[config.mk]
export PLATFORM = ihp-sg13g2
export DESIGN_NAME = prio_rr_arbiter
export DESIGN_NICKNAME = d
export VERILOG_FILES = /design/src/rtl/prio_rr_arbiter.sv
export SDC_FILE = /design/constraint.sdc
export NUM_CORES = 1
export LEC_CHECK = 0
export ABC_AREA = 1
export BUFFER_PORTS_ARGS = -buffer_cell sg13g2_buf_2
export CORE_UTILIZATION = 30
export CTS_CLUSTER_DIAMETER = 200
export CTS_CLUSTER_SIZE = 6
export DETAILED_ROUTE_END_ITERATION = 6
export SYNTH_ARGS = -nofsm -noshare
export SYNTH_HDL_FRONTEND = slang
export SYNTH_SLANG_ARGS = --single-unit
[constraint.sdc]
create_clock -name clk_i -period 3.65 [get_ports clk_i]
set_input_delay 0.1825 -clock clk_i [delete_from_list [all_inputs] [get_ports clk_i]]
set_output_delay 0.1825 -clock clk_i [all_outputs]
set_load 0.01 [all_outputs]
[src/rtl/prio_rr_arbiter.sv]
// Priority arbiter with round-robin tie breaking among equal-priority requesters.
// Registered one-hot grant, optionally locked until the grantee releases it.
module prio_rr_arbiter #(
  parameter int N         = 8,
  parameter int PRIO_BITS = 3,
  parameter int LOCK      = 1,
  localparam int SW       = (N > 1) ? $clog2(N) : 1
) (
  input  logic                   clk_i,
  input  logic                   rstn_i,
  input  logic [N-1:0]           req_i,
  input  logic [N*PRIO_BITS-1:0] prio_i,
  input  logic                   done_i,
  output logic [N-1:0]           gnt_o,
  output logic                   gnt_valid_o,
  output logic [SW-1:0]          sel_o,
  output logic [PRIO_BITS-1:0]   prio_o
);

  typedef enum logic {S_IDLE, S_GRANT} state_t;

  state_t                 state_q, state_d;
  logic [N-1:0]           gnt_q, gnt_d;
  logic [SW-1:0]          sel_q, sel_d;
  logic [PRIO_BITS-1:0]   prio_q, prio_d;
  logic [SW-1:0]          last_q, last_d;

  logic [PRIO_BITS-1:0]   prio_arr [N];
  logic [PRIO_BITS-1:0]   min_prio;
  logic                   any_req;
  logic                   win_found;
  logic [SW-1:0]          win_idx;
  logic [SW:0]            rr_sum;
  logic [SW-1:0]          rr_idx;
  logic                   issue;
  logic                   drop;

  always_comb begin
    for (int k = 0; k < N; k++) begin
      prio_arr[k] = prio_i[k*PRIO_BITS +: PRIO_BITS];
    end
  end

  // Winner: lowest priority value, ties resolved starting just after last grant
  always_comb begin
    any_req   = |req_i;
    min_prio  = '1;
    for (int k = 0; k < N; k++) begin
      if (req_i[k] && (prio_arr[k] < min_prio)) min_prio = prio_arr[k];
    end
    win_found = 1'b0;
    win_idx   = '0;
    rr_sum    = '0;
    rr_idx    = '0;
    for (int i = 0; i < N; i++) begin
      rr_sum = {1'b0, last_q} + (SW+1)'(i + 1);
      if (rr_sum >= (SW+1)'(N)) rr_sum = rr_sum - (SW+1)'(N);
      rr_idx = rr_sum[SW-1:0];
      if (!win_found && req_i[rr_idx] && (prio_arr[rr_idx] == min_prio)) begin
        win_found = 1'b1;
        win_idx   = rr_idx;
      end
    end
  end

  always_comb begin
    state_d = state_q;
    gnt_d   = gnt_q;
    sel_d   = sel_q;
    prio_d  = prio_q;
    last_d  = last_q;
    issue   = 1'b0;
    drop    = 1'b0;
    case (state_q)
      S_IDLE: begin
        issue = any_req;
      end
      S_GRANT: begin
        if ((LOCK == 0) || done_i || !req_i[sel_q]) begin
          issue = any_req;
          drop  = !any_req;
        end
      end
      default: drop = 1'b1;
    endcase
    if (issue) begin
      state_d = S_GRANT;
      gnt_d   = {{(N-1){1'b0}}, 1'b1} << win_idx;
      sel_d   = win_idx;
      prio_d  = min_prio;
      last_d  = win_idx;
    end else if (drop) begin
      state_d = S_IDLE;
      gnt_d   = '0;
    end
  end

  // Grant register stage; sel/prio hold across idle
  always_ff @(posedge clk_i) begin
    if (!rstn_i) begin
      state_q <= S_IDLE;
      gnt_q   <= '0;
      sel_q   <= '0;
      prio_q  <= '0;
      last_q  <= SW'(N - 1);
    end else begin
      state_q <= state_d;
      gnt_q   <= gnt_d;
      sel_q   <= sel_d;
      prio_q  <= prio_d;
      last_q  <= last_d;
    end
  end

  assign gnt_o       = gnt_q;
  assign gnt_valid_o = (state_q == S_GRANT);
  assign sel_o       = sel_q;
  assign prio_o      = prio_q;

endmodule

Yosys cells after proc, flatten, opt, wreduce, memory -nomap -nowiden --
Index checks and enable logic that the tools add are counted.
Cells by class: reductions and logical operators 35, $add $sub $neg 16, muxes and demuxes 81, bitwise operators 9, shift-type cells 1, eq/ne operators 8, order comparisons 33
Operator list (number):
- 3-bit 2-to-1 mux | 40
- 3-bit binary-select mux with 3-bit select | 8
- 4-bit >= comparator (second input constant) | 16
- 3-bit by 4-bit < comparator with 1-bit output (second input constant) | 9
- 3-bit NOT with 4-bit output | 8
- 1-bit binary-select mux with 3-bit select | 9
- 3-bit equality test | 8
- 3-bit by 1-bit subtractor with 3-bit output (second input constant) | 8
- 1-bit logical AND | 23
- 3-bit < comparator | 7
- 1-bit 2-to-1 mux | 21
- 3-bit by 3-bit adder with 4-bit output (second input constant) | 4
- 8-bit 2-to-1 mux | 2
- 1-bit zero test | 9
- 3-bit by 2-bit adder with 4-bit output (second input constant) | 2
- 8-bit OR reduction | 1
- 1-bit by 3-bit left shift with 8-bit output (first input constant) | 1
- 3-bit by 1-bit adder with 4-bit output (second input constant) | 1
- 3-bit by 4-bit adder with 4-bit output (second input constant) | 1
- 3-bit < comparator (second input constant) | 1
- 1-bit case mux with 2 select lines | 1
- 2-bit nonzero test | 1
- 1-bit logical OR | 1
- 1-bit NOT | 1
Word-level totals: word-level logic and storage cells 188, bits in registers 18, input bits 35, output and inout bits 15

Longest topological paths before layout --
Gate-level depths: netlist (run 1).
depth in word-level cells 57, gate-level depth with buffers 59, mapped depth without buffers 59

Worst setup path before layout (run 1) --
OpenSTA, ideal clock, no wires.
path type input -> register, from in req_i[0], to reg gnt_q[2], in the netlist gnt_o[2], library setup time 0.120 ns, stages 58, data required time 3.530 ns, path slack 0.303 ns, arrival time 3.228 ns, buffers on the path 0, cells stage by stage inv_4 > nor2_2 > nor2_2 > nand2_1 > nand2_2 > nand2_2 > nand2_1 > nand2_2 > nor2b_2 > nand2_2 > nand2_2 > nand2_2 > nand2_1 > nand2_2 > nor2b_1 > nand2_1 > nand2_2 > nand2_2 > [... 22 more ...] > nand2_2 > nand3_1 > nand2_2 > nand2b_2 > nand2_2 > nand2_2 > nand2_2 > nor3_2 > nand2b_1 > nand2_1 > nor2_1 > nor2b_1 > inv_1 > nand2_1 > nand2_1 > nor2_1 > nor2b_1 > nor2b_1
Between the ends: word-level cells in the longest chain between the ends 56, elaborated cells between the ends (all ways) 97, classes of those cells order compare: 7; eq/ne: 8; shift: 1; mux: 46; reduce/logical: 35
Ends and longest elaborated chain:
- start, declared | line 11 | input logic [N-1:0] req_i,
- 1-bit logical AND | line 49 | if (req_i[k] && (prio_arr[k] < min_prio)) min_prio = prio_arr[k];
- 3-bit 2-to-1 mux | line 49
- 3-bit < comparator | line 49
- 1-bit logical AND | line 49
- 3-bit 2-to-1 mux | line 49
- 3-bit < comparator | line 49
- 1-bit logical AND | line 49
- 3-bit 2-to-1 mux | line 49
- [... 38 more ...]
- 1-bit zero test | line 59 | if (!win_found && req_i[rr_idx] && (prio_arr[rr_idx] == min_prio)) begin
- 1-bit logical AND (2 in a row) | line 59
- 1-bit 2-to-1 mux | line 59
- 1-bit zero test | line 59
- 1-bit logical AND (2 in a row) | line 59
- 3-bit 2-to-1 mux | line 59
- 1-bit by 3-bit left shift with 8-bit output | line 88 | gnt_d = {{(N-1){1'b0}}, 1'b1} << win_idx;
- 8-bit 2-to-1 mux | line 86 | if (issue) begin
- end signal, assigned | line 108 | gnt_q <= gnt_d;
- end, declared | line 23 | logic [N-1:0] gnt_q, gnt_d;
Several ways; a longest one is shown, not always the timed one. The select of a mux whose other input is x is not followed. A chain may end at the register's enable or synchronous reset.

Final worst setup path (run 1) --
from in req_i[0], to reg sel_q[1], in the netlist sel_o[1]
Between the ends: word-level cells in the longest chain between the ends 54, elaborated cells between the ends (all ways) 91, classes of those cells order compare: 7; eq/ne: 8; mux: 43; reduce/logical: 33
Ends and longest elaborated chain:
- 1-bit logical AND | line 49
- 3-bit 2-to-1 mux | line 49
- 3-bit < comparator | line 49
- 1-bit logical AND | line 49
- 3-bit 2-to-1 mux | line 49
- 3-bit < comparator | line 49
- 1-bit logical AND | line 49
- 3-bit 2-to-1 mux | line 49
- [... 35 more ...]
- 1-bit logical AND (2 in a row) | line 59
- 1-bit 2-to-1 mux | line 59
- 1-bit zero test | line 59
- 1-bit logical AND (2 in a row) | line 59
- 1-bit 2-to-1 mux | line 59
- 1-bit zero test | line 59
- 1-bit logical AND (2 in a row) | line 59
- 3-bit 2-to-1 mux | line 59
- end signal, assigned | line 109 | sel_q <= sel_d;
- end, declared | line 24 | logic [SW-1:0] sel_q, sel_d;
Several ways; a longest one is shown, not always the timed one. The select of a mux whose other input is x is not followed.

==> results of run 1 <==
-- worst max path at each step --
stage          cells after the start  slack, ns       from       end
2_1_floorplan                     58       0.30   req_i[0]  gnt_o[2]
3_3_place_gp                      54      -0.10   req_i[0]  gnt_o[1]
3_5_place_dp                      59      -0.19   req_i[0]  gnt_o[6]
4_1_cts                           59      0.005   req_i[0]  gnt_o[6]
5_1_grt                           54      -0.40  prio_i[2]  gnt_o[3]
6_report                          54      -0.01   req_i[0]  sel_o[1]
-- critical path: cells and delay by family --
| kind | cells | cell delay (ns) |
|---|---|---|
| buf+inv | 5 | 0.36 |
| compound gates | 1 | 0.07 |
| simple gates | 48 | 3.14 |
-- registers in the layout (all words and copies together), names as in the netlist --
name	count
sel_o	3
gnt_valid_o	1
last_q	3
prio_o	3
gnt_o	8
-- metrics by stage --
stage | total power (µW) | instance area [µm²] | setup TNS, ns | utilization
3_5_place_dp | 2058 | 6423 | -1.888 | 0.3599
4_1_cts | 2160 | 6506 | 0 | 0.3646
5_1_grt | 2683 | 6906 | -5.151 | 0.3870
3_3_place_gp | 2047 | 6423 | -0.7975 | 0.3599
6_report | 2434 | 6906 | -0.01332 | 0.3870
2_1_floorplan | 1637 | 5614 | 0 | -
-- cell type report --
| class | count | area, µm² |
|---|---|---|
| fillers | 1238 | 10940 |
| tie cells | 18 | 130.6 |
| clock inverters | 2 | 10.89 |
| repair buffers | 136 | 1154 |
| flip-flops and latches | 18 | 881.8 |
| inverters | 80 | 451.8 |
| multi-input cells | 444 | 4204 |
| clock buffers | 5 | 72.58 |
-- layer usage --
layer	vias to the layer above	wire (µm)	GRT usage
Metal1	2087	-	-
Metal5	-	0	0
Metal3	71	5466	0.09294
Metal2	1613	7033	0.1491
Metal4	0	517	0.0004717
-- logic make-up (layout without fill, tap and decap cells) --
kind of cell    count (synthesis)  count (layout)  share of synthesized area
other cells                     1              18                   0.001322
mux                             6               6                    0.01983
xor+xnor                        5               5                    0.01322
compound gates                128             128                     0.2267
flops                          18              18                     0.1606
buf+inv                       102             223                     0.1094
simple gates                  305             305                     0.4690
-- placed cells by master (no fill, tap or decap), types with 3 or more instances in the layout --
| cell type | Yosys | routed |
|---|---|---|
| sg13g2_nand2_1 | 133 | 105 |
| sg13g2_inv_1 | 79 | 79 |
| sg13g2_buf_1 | 22 | 78 |
| sg13g2_o21ai_1 | 65 | 65 |
| sg13g2_nand2_2 | 36 | 64 |
| sg13g2_buf_2 | 0 | 54 |
| sg13g2_nand3_1 | 37 | 37 |
| sg13g2_a21oi_1 | 42 | 36 |
| sg13g2_nor2_1 | 48 | 32 |
| sg13g2_nor2_2 | 7 | 23 |
| sg13g2_dfrbpq_1 | 18 | 18 |
| sg13g2_tiehi | 1 | 18 |
| sg13g2_a21oi_2 | 7 | 13 |
| sg13g2_nand2b_1 | 11 | 11 |
| sg13g2_nor2b_1 | 11 | 10 |
| sg13g2_a22oi_1 | 7 | 7 |
| sg13g2_nor2b_2 | 6 | 7 |
| sg13g2_buf_4 | 0 | 7 |
| sg13g2_mux2_1 | 6 | 6 |
| sg13g2_nand4_1 | 5 | 5 |
| sg13g2_a221oi_1 | 4 | 4 |
| sg13g2_a21o_1 | 3 | 3 |
| sg13g2_nor3_1 | 4 | 3 |
| sg13g2_xor2_1 | 3 | 3 |
-- where the power goes --
part / total [µW] / switching [µW] / internal [µW]
sequential: 375 / 30.8 / 345
combinational: 1960 / 1180 / 786
clock: 97.3 / 44.8 / 51.9
total: 2430 / 1250 / 1180
-- what timing repair did --
item	4_1_cts	5_1_grt
pin swaps	1	29
setup endpoints to repair	1	14
hold endpoints to repair	0	0
gates resized for setup	0	63
cloned	0	0
setup buffers	0	16
==> qor.txt, run 1 <==
FP Rows - 35
library cell occupying the most area in the post-synthesis netlist - sg13g2_nand2_1
register bit total from synthesis - 18
highest cell delay on the worst timing path - 0.14 ns
post-route worst setup slack - -0.01044 ns
core area - 17840 µm²
non-filler instance count after layout - 703
hold path start - rstn_i
Num CTS Buffers - 5
area of the mapped netlist - 5490 µm²
hold-fix buffer count after cts - 0
insertion delay to the later sink of the worst-skew pair - 0.19 ns
violated checks - setup timing
CP Capture Type - register
flop2flop setup slack - 0.94 ns
Critical Path Most Common Cell - sg13g2_nand2_2
CTS H-tree depth - 2
period utilization - 1.003
endpoint arrival time on the critical path - 3.72 ns
Taps Inserted - 0
number of clock sinks - 18
count of input and output buffers - 49
type of the most critical hold path - in -> reg
horizontal die dimension - 170.3 µm
static leakage power - 0.7061 µW
wire per inst - 18.52 µm
relative slew slack - 0.8793
most used standard cell by instance count after synthesis - sg13g2_nand2_1
Final Max Tran Viols - 0
sequential fraction of the synthesis area - 0.1606
Min-Delay Path Depth - 3
Overflow after GRT - 0
initial drt markers - 168
worst voltage drop across the vdd grid - 0.006289 V
number of unique standard cell types used by synthesis - 30
largest net degree at the start of global routing - 9
unrepaired setup endpoints after global routing - true
vias per cell - 5.364
share of post-route cells with drive strength above 1 - 0.2518
number of global-route vias before repair - 3589
critical path class - in -> reg
count of pins on the block boundary - 50
per-instance average area after synthesis - 9.717 µm²
via count of the routed design - 3771
HPWL after detailed placement - 10880 µm
Total Die Area - 29000 µm²
detailed-route wire length - 13020 µm
Clk pin slew, worst setup/hold paths - 0.04 ns
number of diodes added for antenna fixing - 0
buffer levels on the longest clock path - 2
signed area change from the synthesized netlist to the final layout - 25.78%
critical path fanouts, max - 6
post-route clock skew - 0.001504 ns
final hold violation count - 0
residual antenna-violating net count after detailed routing - 0
DRC errors left - 0
PwrDens - 352.5 nW/µm²
Syn Inst Count - 565
placed instance count - 680
global-route wire length before repair - 20590 µm
fin crit period - 3.660 ns
end of the worst hold path - gnt_o[5]
beginning of the worst register-to-register path - last_q[0]
prevailing post-synth register cell - sg13g2_dfrbpq_1
result of the run - finished, violations left
number of search-and-repair iterations in the first detailed-routing pass - 4
Yosys warning count - 1
worst endpoint required time - 3.71 ns
top-area cell type share of the netlist area - 0.1758
FMAX - 0.2732 GHz
weighted congestion reported at the end of routability-driven placement - 0.4949
cell types with the largest area share after synthesis - sg13g2_nand2_1, sg13g2_dfrbpq_1, sg13g2_o21ai_1
TritonCTS clock tree - done
Tot GR Track Use - 0.05911
startpoint type of the worst setup path - primary input
final layout net count - 738
pins over their fanout limit - 0
Worst Reg2Reg Path Length in Cells - 23
destination of the worst register-to-register timing path - sel_o[1]
Worst Hold Slack - 0.1961 ns
Worst Setup Slack post-DPL - -0.1903 ns
number of max-cap violations - 0
starting density of the core - 0.3077
number of setup violations in the final report - 3
cell types with the highest counts after synthesis - sg13g2_nand2_1, sg13g2_inv_1, sg13g2_o21ai_1, sg13g2_nor2_1, sg13g2_a21oi_1
antenna violations before repair - 0
chip height - 170.3 µm
Crit-path slowest cell - sg13g2_nor3_2
Worst Max-Slew Pin Slew - 0.3026 ns
clock root buffer master - sg13g2_buf_4
Note: power is estimated with default switching activity, not from simulation.
==> run 2, diff against run 1 <==
CELL_PAD_IN_SITES_DETAIL_PLACEMENT = 0   (was not set)
CELL_PAD_IN_SITES_GLOBAL_PLACEMENT = 1   (was not set)
PLACE_DENSITY_LB_ADDON = 0.1   (was not set)
==> run 2 against run 1 <==
The run now ends clean. Non-clock buffer count down 6. Sequential power about the same. Total power up 1.4%. Largest power group unchanged.
==> qor.txt, run 2 (synthesis gave the netlist of run 1 again) <==
result of the run - finished, final reports clean
initial drt markers - 161
number of search-and-repair iterations in the first detailed-routing pass - 4
post-route clock skew - 0.002475 ns
PwrDens - 360.7 nW/µm²
number of clock sinks - 18
FP Rows - 35
share of post-route cells with drive strength above 1 - 0.2568
Final Max Tran Viols - 0
global-route wire length before repair - 22800 µm
switching share of power - 0.5277
chip height - 170.3 µm
Worst Max-Slew Pin Slew - 0.3086 ns
via count of the routed design - 3744
static leakage power - 0.6961 µW
wire per inst - 20.32 µm
residual antenna-violating net count after detailed routing - 0
leading cell types in the layout, fill and taps excluded - sg13g2_nand2_1, sg13g2_inv_1, sg13g2_buf_1, sg13g2_nand2_2, sg13g2_o21ai_1
CP Capture Type - register
count of input and output buffers - 49
insertion delay to the later sink of the worst-skew pair - 0.18 ns
detailed-route wire length - 14160 µm
commonest non-fill, non-tap cell in the layout - sg13g2_nand2_1
number of max-cap violations - 0
horizontal die dimension - 170.3 µm
final hold violation count - 0
HPWL after detailed placement - 12140 µm
vias per cell - 5.372
starting density of the core - 0.3077
post-layout power - 2469 µW
Metal3 WL post-DR - 6869 µm
Internal Power - 1165 µW
number of flip-flops under the largest register name - 8
sequential cell fraction of total power - 0.153
Overflow after GRT - 0
final total negative setup slack - 0 ns
Clk pin slew, worst setup/hold paths - 0.04 ns
Num CTS Buffers - 5
hold-fix buffer count after cts - 0
weighted congestion reported at the end of routability-driven placement - 0.4927
Total Die Area - 29000 µm²
number of diodes added for antenna fixing - 0
worst endpoint required time - 3.71 ns
pins over their fanout limit - 0
endpoint arrival time on the critical path - 3.68 ns
signed area change from the synthesized netlist to the final layout - 24.65%
Tot GR Track Use - 0.06665
Taps Inserted - 0
Crit-path slowest cell - sg13g2_nand3_1
count of pins on the block boundary - 50
NetSw - 1303 µW
number of global-route vias before repair - 3936
number of setup violations in the final report - 0
startpoint type of the worst setup path - primary input
relative slew slack - 0.8769
Metal2 Routed Length - 7150 µm
period utilization - 0.9924
fin crit period - 3.622 ns
unrepaired setup endpoints after global routing - true
antenna violations before repair - 0
highest cell delay on the worst timing path - 0.18 ns
clock root buffer master - sg13g2_buf_4
Metal4 wire length - 142 µm
DRC errors left - 0
FMAX - 0.2761 GHz
Filler Cell Count - 1288
critical path class - in -> reg
buffer levels on the longest clock path - 2
relative contribution of combinational cells to total power - 0.807
top routing layer in use - Metal4
critical path fanouts, max - 6
Clock Power Share - 0.040
CTS H-tree depth - 2
final layout net count - 732
largest net degree at the start of global routing - 9
Worst Hold Slack - 0.1968 ns
core area - 17840 µm²
TritonCTS clock tree - done
Critical Path Most Common Cell - sg13g2_nand2_2
type of the most critical hold path - in -> reg
worst voltage drop across the vdd grid - 0.01018 V
==> run 2: changes by cell type in the layout (fill, tap and decap cells not counted), sizes merged <==
| cell | delta |
|---|---|
| buf | -6 |
==> run 2: power groups by stage <==
stage / clock, µW / sequential, µW / combinational [µW]
6_report: 98.1 / 378 / 1990
5_1_grt: 113 / 385 / 2240
2_1_floorplan: 0 / 364 / 1270
4_1_cts: 102 / 378 / 1760
3_3_place_gp: 0 / 381 / 1710
3_5_place_dp: 0 / 381 / 1720
==> run 2: path summary, 6_finish.rpt <==
kind / start / endpoint / slack (ns) / cells after the start
max: prio_i[2] / gnt_o[5] / 0.03 / 54
min: rstn_i / gnt_o[4] / 0.20 / 3
max reg2reg: last_q[2] / sel_o[1] / 0.83 / 19
min reg2reg: gnt_o[5] / gnt_o[5] / 0.31 / 2
==> run 2: routing by layer <==
metal / up-vias / track usage
Metal5: - / 0
Metal1: 2075 / -
Metal4: 0 / 0
Metal2: 1640 / 0.1520
Metal3: 29 / 0.1175
==> run 2: final cells by class <==
class	count	area [µm²]	share of cell area
Clock inverter	2	10.89	0.001591
Timing Repair Buffer	130	1083	0.1583
Inverter	80	451.8	0.06601
Tie cell	18	130.6	0.01909
Clock buffer	5	72.58	0.01060
Multi-Input combinational cell	444	4213	0.6156
Sequential cell	18	881.8	0.1288
==> run 2: per-stage QoR <==
step	std cells	area, µm²	util	worst slack (ns)
finish	697	6844	0.3835	0.02777
floorplan	582	5614	-	0.3025
global placement	673	6369	0.3569	-0.1383
detailed placement	673	6369	0.3569	-0.2136
CTS	684	6510	0.3648	0.006267
global route	697	6844	0.3835	-0.3628
==> run 2: what timing repair did <==
action | CTS | global route
resized for setup | 7 | 57
setup buffers | 4 | 14
pin swaps | 4 | 36
endpoints found under the setup margin | 6 | 14
==> run 2: critical path, delay by kind of cell <==
family / cells / cell delay (ns)
xor gates and xnor gates: 1 / 0.08
AOI/OAI and AO/OA: 2 / 0.13
buffers and inverters: 4 / 0.35
and+or+nand+nor: 47 / 2.95
==> run 3, diff against run 2 <==
PLACE_DENSITY = 0.6   (was not set)
PLACE_DENSITY_LB_ADDON = not set   (was 0.1)
==> run 3 against run 2 <==
The flow now finishes with violations (setup timing). Register-to-register slack gained 0.05 ns. Sequential share of layout area decreased by 0.14 points. Highest routed layer unchanged. First-iteration DRC count is 15% lower. Maximum frequency shrank 0.83%. Final cell count grew 1.3%.
==> qor.txt, run 3 (synthesis gave the netlist of run 1 again) <==
count of input and output buffers - 49
signed area change from the synthesized netlist to the final layout - 26.04%
final hold violation count - 0
share of post-route cells with drive strength above 1 - 0.2550
number of setup violations in the final report - 1
vias per cell - 5.334
number of diodes added for antenna fixing - 0
CTS H-tree depth - 2
buffer levels on the longest clock path - 2
period utilization - 1.001
insertion delay to the later sink of the worst-skew pair - 0.18 ns
number of max-cap violations - 0
fin crit period - 3.653 ns
beginning of the worst register-to-register path - last_q[2]
unrepaired setup endpoints after global routing - true
critical path class - in -> reg
count of pins on the block boundary - 50
number of flip-flops under the largest register name - 8
horizontal die dimension - 170.3 µm
worst endpoint required time - 3.71 ns
Critical Path Most Common Cell - sg13g2_nand2_2
end of the worst hold path - gnt_o[0]
CP Launch Point - req_i[0]
via count of the routed design - 3766
result of the run - finished, violations left
placed instance count - 675
PwrDens - 359.2 nW/µm²
chip height - 170.3 µm
Min-Delay Path Depth - 3
DRC errors left - 0
fraction of the core area covered by cells at the end of the flow - 0.3878
startpoint type of the worst setup path - primary input
clock root buffer master - sg13g2_buf_4
final total negative setup slack - -0.002537 ns
endpoint arrival time on the critical path - 3.71 ns
post-route clock skew - 0.001222 ns
residual antenna-violating net count after detailed routing - 0
Metal2 Routed Length - 7586 µm
critical path fanouts, max - 5
wire per inst - 20.06 µm
Num CTS Buffers - 5
global-route wire length before repair - 22470 µm
HPWL after detailed placement - 11970 µm
top routing layer in use - Metal4
pins over their fanout limit - 0
initial drt markers - 137
flop2flop setup slack - 0.88 ns
Total Die Area - 29000 µm²
hold path start - rstn_i
hold-fix buffer count after cts - 0
number of search-and-repair iterations in the first detailed-routing pass - 4
commonest non-fill, non-tap cell in the layout - sg13g2_nand2_1
Worst Max-Slew Pin Slew - 0.3368 ns
Metal3 WL post-DR - 6436 µm
Crit-path slowest cell - sg13g2_nor3_2
core area - 17840 µm²
total non-filler cell area in the finished layout - 6920 µm²
Metal4 wire length - 141 µm
post-route worst setup slack - -0.002537 ns
Clk pin slew, worst setup/hold paths - 0.04 ns
number of clock sinks - 18
Overflow after GRT - 0
worst voltage drop across the vdd grid - 0.009816 V
TritonCTS clock tree - done
Final Max Tran Viols - 0
CP Capture Type - register
destination of the worst register-to-register timing path - sel_o[0]
type of the most critical hold path - in -> reg
Taps Inserted - 0
non-filler instance count after layout - 706
leading cell types in the layout, fill and taps excluded - sg13g2_nand2_1, sg13g2_buf_1, sg13g2_inv_1, sg13g2_nand2_2, sg13g2_o21ai_1
relative slew slack - 0.8657
FMAX - 0.2738 GHz
starting density of the core - 0.3077
number of global-route vias before repair - 3792
Worst Reg2Reg Path Length in Cells - 19
FP Rows - 35
post-layout power - 2486 µW
highest cell delay on the worst timing path - 0.17 ns
static leakage power - 0.6931 µW
Tot GR Track Use - 0.06593
final layout net count - 741
detailed-route wire length - 14160 µm
antenna violations before repair - 0
weighted congestion reported at the end of routability-driven placement - 0.5047
placed cell areas - 6378 µm²
violated checks - setup timing
largest net degree at the start of global routing - 9
run 3: worst max-delay path, delay by kind of cell:
family | cells | cell delay (ns)
XOR/XNOR | 1 | 0.09
AO/OA/AOI/OAI | 2 | 0.13
AND/OR/NAND/NOR | 46 | 2.86
buffers and inverters | 5 | 0.39
run 3: through the flow:
stage	setup WS, ns	hold slack (ns)
after floorplan	0.3025	0.3097
after detailed placement	-0.2500	0.2980
after CTS	0.009260	0.2422
final	-0.002537	0.2452
after global routing	-0.3522	0.2642
after global placement	-0.1114	0.2977
run 3: metal layers:
layer   up-vias  GRT usage
Metal1     2092          -
Metal2     1644     0.1580
Metal3       30     0.1104
Metal4        0          0
Metal5        -          0
run 3: what timing repair did:
item | CTS | global route
gates resized for setup | 1 | 67
endpoints found under the setup margin | 6 | 14
setup buffers | 4 | 20
pin swaps | 2 | 43
run 3: worst max-delay path by stage:
stage / end / cells past startpoint
final: sel_o[0] / 54
after CTS: gnt_o[5] / 53
after global routing: gnt_o[0] / 53
after detailed placement: gnt_o[0] / 53
after floorplan: gnt_o[2] / 58
after global placement: gnt_o[0] / 55
run 3: cell type report:
cell class	count	area, µm²
fillers	1274	10920
multi-input cells	444	4228
repair buffers	139	1143
flip-flops and latches	18	881.8
inverters	80	453.6
tie cells	18	130.6
clock buffers	5	72.58
clock inverters	2	10.89
run 3: power by group:
| part | internal, µW | total (µW) | switching [µW] |
|---|---|---|---|
| Clock | 52.0 | 99.3 | 46.8 |
| Sequential | 345 | 379 | 34.1 |
| Combinational | 776 | 2010 | 1230 |
| Total | 1170 | 2490 | 1310 |
